[src/rtl/serial_adder.sv]
// serial_adder
//   Multi-cycle adder/subtractor. Operands are latched on an accepted start
//   and consumed DIGIT bits per clock through a ripple of full-adder cells,
//   with the inter-digit carry held in a register. K = WIDTH/DIGIT cycles
//   after the start edge the result is copied into s/cout and done pulses.
//
//   Optional feature macro: SERIAL_ADDER_OVF_EN (adds the ovf port and the
//   signed-overflow register).
//
//   Ports
//     clk    in   rising-edge clock
//     rst    in   synchronous active-high reset
//     start  in   request, accepted when not running
//     sub    in   0: a + b + cin, 1: a - b
//     a, b   in   WIDTH-bit operands, sampled on accepted start
//     cin    in   carry-in (ignored for subtract)
//     busy   out  high while an operation is in flight
//     done   out  one-cycle pulse when s/cout are updated
//     s      out  result, held until the next completion
//     cout   out  carry out of the MSB (subtract: 1 = no borrow)
//     ovf    out  signed overflow (SERIAL_ADDER_OVF_EN only)
//
//   state | meaning
//   IDLE  | waiting for start
//   RUN   | one digit step per clock, K steps total
//   DONE  | single-cycle result strobe; a start here is accepted
module serial_adder #(
    parameter int WIDTH = 8,
    parameter int DIGIT = 1
) (
    input  logic             clk,
    input  logic             rst,
    input  logic             start,
    input  logic             sub,
    input  logic [WIDTH-1:0] a,
    input  logic [WIDTH-1:0] b,
    input  logic             cin,
    output logic             busy,
    output logic             done,
    output logic [WIDTH-1:0] s,
    output logic             cout
`ifdef SERIAL_ADDER_OVF_EN
    ,
    output logic             ovf
`endif
);

    localparam int K  = WIDTH / DIGIT;
    localparam int CW = (K > 1) ? $clog2(K) : 1;
    localparam logic [CW-1:0] LAST = CW'(K - 1);

    typedef enum logic [1:0] {
        S_IDLE,
        S_RUN,
        S_DONE
    } state_t;

    state_t           state_q, state_d;
    logic [WIDTH-1:0] a_q, a_d;
    logic [WIDTH-1:0] b_q, b_d;
    logic [WIDTH-1:0] acc_q, acc_d;
    logic             carry_q, carry_d;
    logic [CW-1:0]    cnt_q, cnt_d;
    logic [WIDTH-1:0] s_q, s_d;
    logic             cout_q, cout_d;

    logic [DIGIT-1:0] dsum;
    logic             c_msb_in;
    logic             c_out;
    logic             c_rip;
    logic [WIDTH-1:0] acc_shift;

    // Digit slice: ripple of full-adder cells over the low DIGIT bits.
    always_comb begin
        dsum     = '0;
        c_msb_in = 1'b0;
        c_rip    = carry_q;
        for (int i = 0; i < DIGIT; i++) begin
            dsum[i] = a_q[i] ^ b_q[i] ^ c_rip;
            if (i == DIGIT - 1) begin
                c_msb_in = c_rip;
            end
            c_rip = ((a_q[i] ^ b_q[i]) & c_rip) | (a_q[i] & b_q[i]);
        end
        c_out = c_rip;
    end

    // New digit enters at the top; after K steps digit 0 sits at bit 0.
    assign acc_shift = (acc_q >> DIGIT) | (WIDTH'(dsum) << (WIDTH - DIGIT));

`ifdef SERIAL_ADDER_OVF_EN
    logic ovf_q, ovf_d;
`endif

    always_comb begin
        state_d = state_q;
        a_d     = a_q;
        b_d     = b_q;
        acc_d   = acc_q;
        carry_d = carry_q;
        cnt_d   = cnt_q;
        s_d     = s_q;
        cout_d  = cout_q;
`ifdef SERIAL_ADDER_OVF_EN
        ovf_d   = ovf_q;
`endif
        case (state_q)
            S_RUN: begin
                a_d     = a_q >> DIGIT;
                b_d     = b_q >> DIGIT;
                acc_d   = acc_shift;
                carry_d = c_out;
                cnt_d   = cnt_q + CW'(1);
                if (cnt_q == LAST) begin
                    state_d = S_DONE;
                    cnt_d   = '0;
                    s_d     = acc_shift;
                    cout_d  = c_out;
`ifdef SERIAL_ADDER_OVF_EN
                    ovf_d   = c_out ^ c_msb_in;
`endif
                end
            end
            default: begin
                state_d = S_IDLE;
                if (start) begin
                    state_d = S_RUN;
                    a_d     = a;
                    // Subtract as a + ~b + 1.
                    b_d     = sub ? ~b : b;
                    carry_d = sub ? 1'b1 : cin;
                    cnt_d   = '0;
                end
            end
        endcase
    end

    always_ff @(posedge clk) begin
        if (rst) begin
            state_q <= S_IDLE;
            a_q     <= '0;
            b_q     <= '0;
            acc_q   <= '0;
            carry_q <= 1'b0;
            cnt_q   <= '0;
            s_q     <= '0;
            cout_q  <= 1'b0;
        end else begin
            state_q <= state_d;
            a_q     <= a_d;
            b_q     <= b_d;
            acc_q   <= acc_d;
            carry_q <= carry_d;
            cnt_q   <= cnt_d;
            s_q     <= s_d;
            cout_q  <= cout_d;
        end
    end

`ifdef SERIAL_ADDER_OVF_EN
    always_ff @(posedge clk) begin
        if (rst) begin
            ovf_q <= 1'b0;
        end else begin
            ovf_q <= ovf_d;
        end
    end

    assign ovf = ovf_q;
`else
    // Carry into the MSB only feeds the overflow flag.
    logic unused_c_msb_in;
    assign unused_c_msb_in = c_msb_in;
`endif

    assign busy = (state_q == S_RUN);
    assign done = (state_q == S_DONE);
    assign s    = s_q;
    assign cout = cout_q;

endmodule
[config.mk]
export PLATFORM = ihp-sg13g2
export DESIGN_NAME = serial_adder
export DESIGN_NICKNAME = d
export VERILOG_FILES = /design/src/rtl/serial_adder.sv
export SDC_FILE = /design/constraint.sdc
export NUM_CORES = 1
export LEC_CHECK = 0
export BUFFER_PORTS_ARGS = -buffer_cell sg13g2_buf_2
export CAP_MARGIN = 20
export CORE_MARGIN = 25
export CORE_UTILIZATION = 60
export DETAILED_ROUTE_END_ITERATION = 6
export GPL_TIMING_DRIVEN = 0
export PLACE_DENSITY = 0.86
export SLEW_MARGIN = 10
export SYNTH_ARGS = -nofsm -noshare
export SYNTH_HDL_FRONTEND = slang
export SYNTH_SLANG_ARGS = --single-unit
[constraint.sdc]
create_clock -name clk -period 2.6 [get_ports clk]
set_input_delay 0.26 -clock clk [delete_from_list [all_inputs] [get_ports clk]]
set_output_delay 0.26 -clock clk [all_outputs]
set_load 0.1 [all_outputs]
* Word-level counts from Yosys, hierarchy flattened
Cells that the tools add are included.
Operators by class: add/subtract/negate cells 1, bitwise operators 7, equal/unequal tests 4, reductions and logical operators 3, mux-type cells 14
Operators by type and width (number):
- 2-to-1 mux 7 bit | 4
- 2-to-1 mux 3 bit | 3
- 2-to-1 mux 8 bit | 1
- NOT 8 bit | 1
- OR 7 x 8 -> 8 bit | 1
- 2-to-1 mux 1 bit | 4
- 2-to-1 mux 2 bit | 2
- adder 3 x 1 -> 3 bit (second input constant) | 1
- equality test 3 bit (second input constant) | 1
- bitwise AND 1 bit | 2
- equality test 2 x 1 -> 1 bit (second input constant) | 1
- equality test 2 bit (second input constant) | 1
- inequality test 2 x 1 -> 1 bit (second input constant) | 1
- AND reduction 2 bit | 1
- nonzero test 2 bit | 1
- OR reduction 2 bit | 1
- XOR 1 bit | 2
- OR 1 bit | 1
Word-level totals: logic and storage cells 39, output and inout bits 11, input bits 21, register bits 39

* Longest topological paths before layout
Gate-level depths: netlist (run 1).
word-level depth 4, depth in mapped cells 6, depth with buffers taken out 5

* Worst setup path after synthesis (run 1)
OpenSTA, ideal clock, no wires.
path type flip-flop to output port, start point reg state_q[1], end point out done, path slack 1.533 ns, cell stages (with the launch flop) 2, arrival 0.807 ns, cells stage by stage dfrbpq_1 nor2b_1
On the way: longest elaborated chain between the ends 1
RTL lines:
- from (decl) | RTL line 58 | state_t state_q, state_d;
- from (signal assigned) | RTL line 149 | state_q <= state_d;
- equality test 2 bit | RTL line 177 | assign done = (state_q == S_DONE);
- to (decl) | RTL line 39 | output logic done,
No other way between the ends.

* Worst setup path after layout (run 1)
start point reg state_q[1], end point out busy
On the way: longest elaborated chain between the ends 1
RTL lines:
- equality test 2 x 1 -> 1 bit | RTL line 176 | assign busy = (state_q == S_RUN);
- to (decl) | RTL line 38 | output logic busy,
No other way between the ends.

==> impl_metrics.tcl, run 1 <==
set metrics [dict create \
    outcome "complete, no violations" \
    synth_comb_area_leader "simple AND/OR/NAND/NOR gates" \
    die-area_um2 15600 \
    htreeDepth 3 \
    tightest_slew_ps 224 \
    syn_area_per_cell_um2 17.6 \
    cp_max_fo 8 \
    setup_viol 0 \
    wl_metal3_mm 2.55 \
    skew_ps 5.04 \
    r2r_slack_ps 1200 \
    slowest_delay_ps 270 \
    postPlaceCellArea_um2 4000 \
    post-route-period-util 0.704 \
    endpoint_kind "primary output" \
    power_switching_uw 199 \
    die_y_um 125 \
    fin_nets 304 \
    drc_errors 0 \
    die_w_um 125 \
    critPathMostFrequentCell "buf_1" \
    min_delay_path_depth 3 \
    finalHoldWorstSlack_ps 235 \
    dp_hpwl_mm 4.80 \
    antenna_cells 0 \
    ioPinCount 32 \
    finalHoldViolations 0 \
    antenna_found_initial 0 \
    drt_first_pass_iters 4 \
    cts.sinks 38 \
    num_vias 1497 \
    cts_buffers 9 \
    taps 0 \
    clk_transition_reported_paths_ps 40 \
    syn_area_um2 3360 \
    p_int_uw 991 \
    swShare 0.167 \
    start_util 0.633 \
    crit_cells 8 \
    synth_compound_area_frac 0.139 \
    cts_hold_buf 0 \
    crit_chain "nand2b_2 > buf_8 > buf_1 > inv_2 > buf_1 > buf_2 > buf_1 > buf_2" \
    cp.required_ps 2340 \
    grt_usage 0.0570 \
    grt_pass1_wl_mm 9.72 \
    wire_per_inst_um 21.4 \
    grt_max_degree 9 \
    rows 19 \
    ys_ff_latch 38 \
    fillerInstances 239 \
    syn2layout_area_growth_pct 23.3 \
    netlist-cell-type-count 20 \
    synth_simple_gate_area_frac 0.185 \
    cts_buffer_depth 2 \
    synthCells 191 \
    pwr-share-seq 0.696 \
    synth_mux_area_frac 0.0378 \
    setup_slack_ps 770 \
    start_kind "flip-flop" \
    ys_seq_area_frac 0.554 \
    slew_viol_final 0 \
    r2r_cells 9 \
    critPathTopFamily "buffers and inverters" \
    fin_setup_tns_ps 0 \
    rsz0062_at_grt "false" \
    pwr-share-comb 0.085 \
    layout_common_cells "dfrbpq_1 (38), tiehi (38), buf_2 (33)" \
    ant_nets 0 \
    grt_pass1_vias 1552 \
    place_ws_ps 1020 \
    maxUsedRoutingLayer "Metal4" \
    fin_util 0.780 \
    metal2_length_mm 3.39 \
    hp-class "primary input to flip-flop" \
    worst-path-buf-inv 7 \
    clock-root-buffer "buf_4" \
    design_area_um2 4140 \
    synth_xor_area_frac 0.0475 \
    viasPerCell 5.29 \
    metal4_length_um 126 \
    postCtsSetupBuffers 0 \
    drtIter0Drc 72 \
    io_buffers 29 \
    fmax_mhz 546 \
    cts_tree "done" \
    detail_route.wirelength_mm 6.07 \
    grt_overflow 0 \
    ctsResizeCount 0 \
    cpMaxStageDelayCell "buf_2" \
    drive_gt1_frac 0.163 \
    clk_latency_ps 220 \
    maxCapViolations 0 \
    arrival_ps 1570 \
    worstSetupPathType "flip-flop to primary output" \
    gp_congestion 0.476 \
    relSlewSlack 0.911 \
    drv_fanout 0 \
    fp.coreArea_um2 5310 \
    p_per_area_nw_per_um2 287 \
    clkPwrFrac 0.219 \
    ir_worst_vdd_mv 3.05 \
    ys.warnings.count 1 \
    fin_crit_ps 1830 \
    leakagePower_uw 0.0941 \
]
[path summary, 6_finish.rpt]
kind | startpoint | to
setup / recovery | state_q[1] | busy
setup reg to reg | state_q[1] | b_q[5]
hold reg to reg | acc_q[1] | acc_q[1]
hold / removal | a[7] | a_q[7]
[flip-flops by register name, indices dropped and copies added, names as in the netlist]
signal    count
acc_q         7
a_q           8
s             8
cout          1
cnt_q         3
b_q           8
state_q       2
c_msb_in      1
[through the flow]
stage	std cells	power (µW)
2_1_floorplan	228	904
3_5_place_dp	272	937
4_1_cts	283	1190
6_report	283	1190
5_1_grt	283	1230
3_3_place_gp	257	928
[layer usage]
layer,track usage,up-vias
Metal1,-,814
Metal2,0.152,652
Metal3,0.0839,31
Metal4,0.000297,0
Metal5,0,-
[kinds of logic after synthesis]
logic type | Yosys count
simple gates | 76
other cells | 1
mux | 7
buf+inv | 13
flops | 38
xor+xnor | 11
compound gates | 45
[Yosys cell counts (all sizes together)]
| cell type | number | share of area |
|---|---|---|
| a21o | 16 | 0.060 |
| a21oi | 19 | 0.051 |
| and2 | 9 | 0.024 |
| buf | 12 | 0.033 |
| dfrbpq | 38 | 0.55 |
| inv | 1 | 0.0022 |
| mux2 | 7 | 0.038 |
| nand2 | 26 | 0.056 |
| nand2b | 1 | 0.0043 |
| nand3 | 1 | 0.0027 |
| nand3b | 2 | 0.0076 |
| nor2 | 23 | 0.050 |
| nor2b | 2 | 0.0054 |
| nor3 | 12 | 0.035 |
| o21ai | 10 | 0.027 |
| tiehi | 1 | 0.0022 |
| xnor2 | 11 | 0.048 |
[final cells by class]
class                      instances  area, µm²  area share
timing repair buffer              44        372      0.0898
buffer                            12        111      0.0267
clock inverter                     2       10.9     0.00263
sequential                        38       1860       0.449
inverter                           1       7.26     0.00175
clock buffer                       9        131      0.0315
tie                               38        276      0.0666
multi-input combinational        139       1370       0.332
[worst min-delay path, cell delays in order]
cell and delay (ps):
buf_2 60, a21oi_1 70, nor3_1 40
[power by group through the flow]
stage          clock, µW  sequential (µW)  combinational (µW)
6_report             261              829                 101
5_1_grt              289              831                 113
4_1_cts              267              829                99.5
3_5_place_dp           0              838                98.7
3_3_place_gp           0              837                90.9
2_1_floorplan          0              835                68.6
Note: power is estimated with default switching activity, not from simulation.
==> run 2: changes to the inputs <==
--- a/config.mk
+++ b/config.mk
@@ -5,13 +5,14 @@
 export SDC_FILE = /design/constraint.sdc
 export NUM_CORES = 1
 export LEC_CHECK = 0
+export ABC_AREA = 1
 export BUFFER_PORTS_ARGS = -buffer_cell sg13g2_buf_2
 export CAP_MARGIN = 20
 export CORE_MARGIN = 25
-export CORE_UTILIZATION = 60
+export CORE_UTILIZATION = 51
 export DETAILED_ROUTE_END_ITERATION = 6
 export GPL_TIMING_DRIVEN = 0
-export PLACE_DENSITY = 0.86
+export PLACE_DENSITY = 0.77
 export SLEW_MARGIN = 10
 export SYNTH_ARGS = -nofsm -noshare
 export SYNTH_HDL_FRONTEND = slang
==> constraint.sdc (replaced) <==
create_clock -name clk -period 1.6 [get_ports clk]
set_input_delay 0.16 -clock clk [delete_from_list [all_inputs] [get_ports clk]]
set_output_delay 0.16 -clock clk [all_outputs]
set_load 0.1 [all_outputs]
==> run 2 against run 1 <==
Against the previous run: hold slack got worse by 110 ps; combinational power increased by 50%; non-clock buffer count decreased by 4; highest routed layer unchanged; die area increased by 13%; critical path depth decreased by 1; cell count increased by 16%; largest cell class unchanged.
==> impl_metrics.tcl, run 2 <==
set metrics [dict create \
    maxCapViolations 0 \
    worstSetupPathType "flip-flop to primary output" \
    fin_setup_tns_ps 0 \
    syn2layout_area_growth_pct 21.9 \
    die-area_um2 17700 \
    rows 21 \
    layout_commonest_cell "nand2_1" \
    dp_hpwl_mm 5.07 \
    synth.most_common_cell "nand2_1" \
    rsz0062_at_grt "false" \
    netlist-cell-type-count 18 \
    cts_buffer_depth 2 \
    grt_max_degree 9 \
    grt_usage 0.0515 \
    cts_buffers 9 \
    postCtsSetupBuffers 0 \
    p_per_area_nw_per_um2 446 \
    arrival_ps 1300 \
    grt_overflow 0 \
    setup_viol 0 \
    htreeDepth 3 \
    fin_nets 350 \
    drc_errors 0 \
    syn_area_um2 3500 \
    start_util 0.537 \
    gp_congestion 0.498 \
    ir_worst_vdd_mv 3.78 \
    fmax_mhz 683 \
    ys_ff_latch 38 \
    leakagePower_uw 0.156 \
    p_total_uw 1900 \
    yosysTopAreaCell "dfrbpq_1" \
    grt_pass1_vias 1652 \
    post-route-period-util 0.915 \
    ioPinCount 32 \
    cts_hold_buf 0 \
    clock-root-buffer "buf_4" \
    multi_input_area_um2 1430 \
    ys.warnings.count 1 \
    synth_ff_type "dfrbpq_1" \
    cpMaxStageDelayCell "buf_2" \
    layout_common_cells "nand2_1 (71), nor2_1 (38), dfrbpq_1 (38), tiehi (38), buf_2 (37)" \
    antenna_found_initial 0 \
    hp-class "primary input to flip-flop" \
    cts.sinks 38 \
    drive_gt1_frac 0.164 \
    tightest_slew_ps 237 \
    endpoint_kind "primary output" \
    regArea_um2 1860 \
    r2r-start "state_q[1]" \
    finalHoldViolations 0 \
    fp.coreArea_um2 6520 \
    synthCells 239 \
    grt_pass1_wl_mm 10.1 \
    clk_transition_reported_paths_ps 40 \
    taps 0 \
    die_y_um 133 \
    start_kind "flip-flop" \
    skew_ps 6.54 \
    io_buffers 29 \
    synth.area.top_cells "dfrbpq_1 (53%), nand2_1 (15%), nor2_1 (7.9%), nand3_1 (7.0%), xnor2_1 (3.7%)" \
    drtIter0Drc 70 \
    cts_tree "done" \
    antenna_cells 0 \
    r2r-end "b_q[3]" \
    drv_fanout 0 \
    relSlewSlack 0.905 \
    viasPerCell 4.79 \
    ctsResizeCount 0 \
    crit_chain "inv_2 > nand2_2 > inv_4 > buf_1 > buf_2 > buf_1 > buf_2" \
    min_delay_path_depth 3 \
    fillerInstances 350 \
    drt_first_pass_iters 4 \
    synth_top_area_share 0.532 \
    clk_latency_ps 220 \
    fin_crit_ps 1460 \
    r2r_cells 10 \
    ant_nets 0 \
    synthTopCellsByCount "nand2_1 (71), dfrbpq_1 (38), nor2_1 (38), nand3_1 (27), inv_1 (15)" \
    cp.required_ps 1440 \
    r2r_slack_ps 410 \
    syn_area_per_cell_um2 14.7 \
    ys_seq_area_frac 0.532 \
    cp_max_fo 8 \
    slew_viol_final 0 \
    fin_util 0.655 \
    detail_route.wirelength_mm 6.15 \
    die_w_um 133 \
    num_vias 1577 \
    hold_end "a_q[7]" \
    hold_start "a[7]" \
    wire_per_inst_um 18.7 \
    outcome "complete, no violations" \
    slowest_delay_ps 260 \
]
run 2: cell types whose count changed after synthesis, sizes merged, moves of 5 or more:
cell   change
nor3      -11
nor2b      +5
a21o      -16
nand2     +48
and2       -9
nand3     +26
mux2       -7
nor2      +17
inv       +16
a21oi     -15
run 2: logic make-up (layout without fill, tap and decap cells):
logic type	Yosys count	count (layout)	synth area share
AOI/OAI and AO/OA	15	15	0.0389
xor gates and xnor gates	9	9	0.0373
buffers and inverters	27	80	0.0580
DFF	38	38	0.532
other	1	38	0.00207
and+or+nand+nor	149	149	0.332
run 2: worst max path at each step:
| stage | from | end | slack, ps | cells after the start |
|---|---|---|---|---|
| 3_3_place_gp | state_q[1] | busy | 670 | 5 |
| 6_report | state_q[1] | busy | 140 | 7 |
| 5_1_grt | state_q[1] | busy | 20 | 7 |
| 2_1_floorplan | state_q[1] | done | 640 | 2 |
| 3_5_place_dp | state_q[1] | busy | 360 | 7 |
| 4_1_cts | state_q[1] | busy | 110 | 7 |
run 2: where the power goes:
group          total, µW  switching, µW  internal, µW
logic                152           92.6          58.9
registers           1340           12.3          1320
clock network        416            207           210
run 2: cell type report:
cell class	instances	share of cell area
buffer	10	0.0242
clock buffer	9	0.0306
clock inverter	2	0.00255
inverter	17	0.0234
multi-input combinational	173	0.335
sequential	38	0.436
tie	38	0.0646
timing repair buffer	42	0.0837
run 2: per-layer routing:
layer	vias to the layer above	track usage	share of wire	wire (µm)
Metal2	626	0.131	0.55	3360
Metal5	-	0	0	0
Metal1	924	-	-	-
Metal4	0	0	0.019	119
Metal3	27	0.0809	0.44	2680
run 2: critical path, delay by kind of cell (launching register included):
kind	cells	cell delay (ps)
DFF	1	180
buffers and inverters	6	790
and+or+nand+nor	1	100
run 2: stage by stage:
step	hold slack, ps	instance area [µm²]	setup slack [ps]	std cells
4_1_cts	128	4270	110	329
2_1_floorplan	266	3770	638	276
3_3_place_gp	276	4030	670	305
5_1_grt	119	4270	21.6	329
6_report	128	4270	137	329
3_5_place_dp	285	4130	360	318
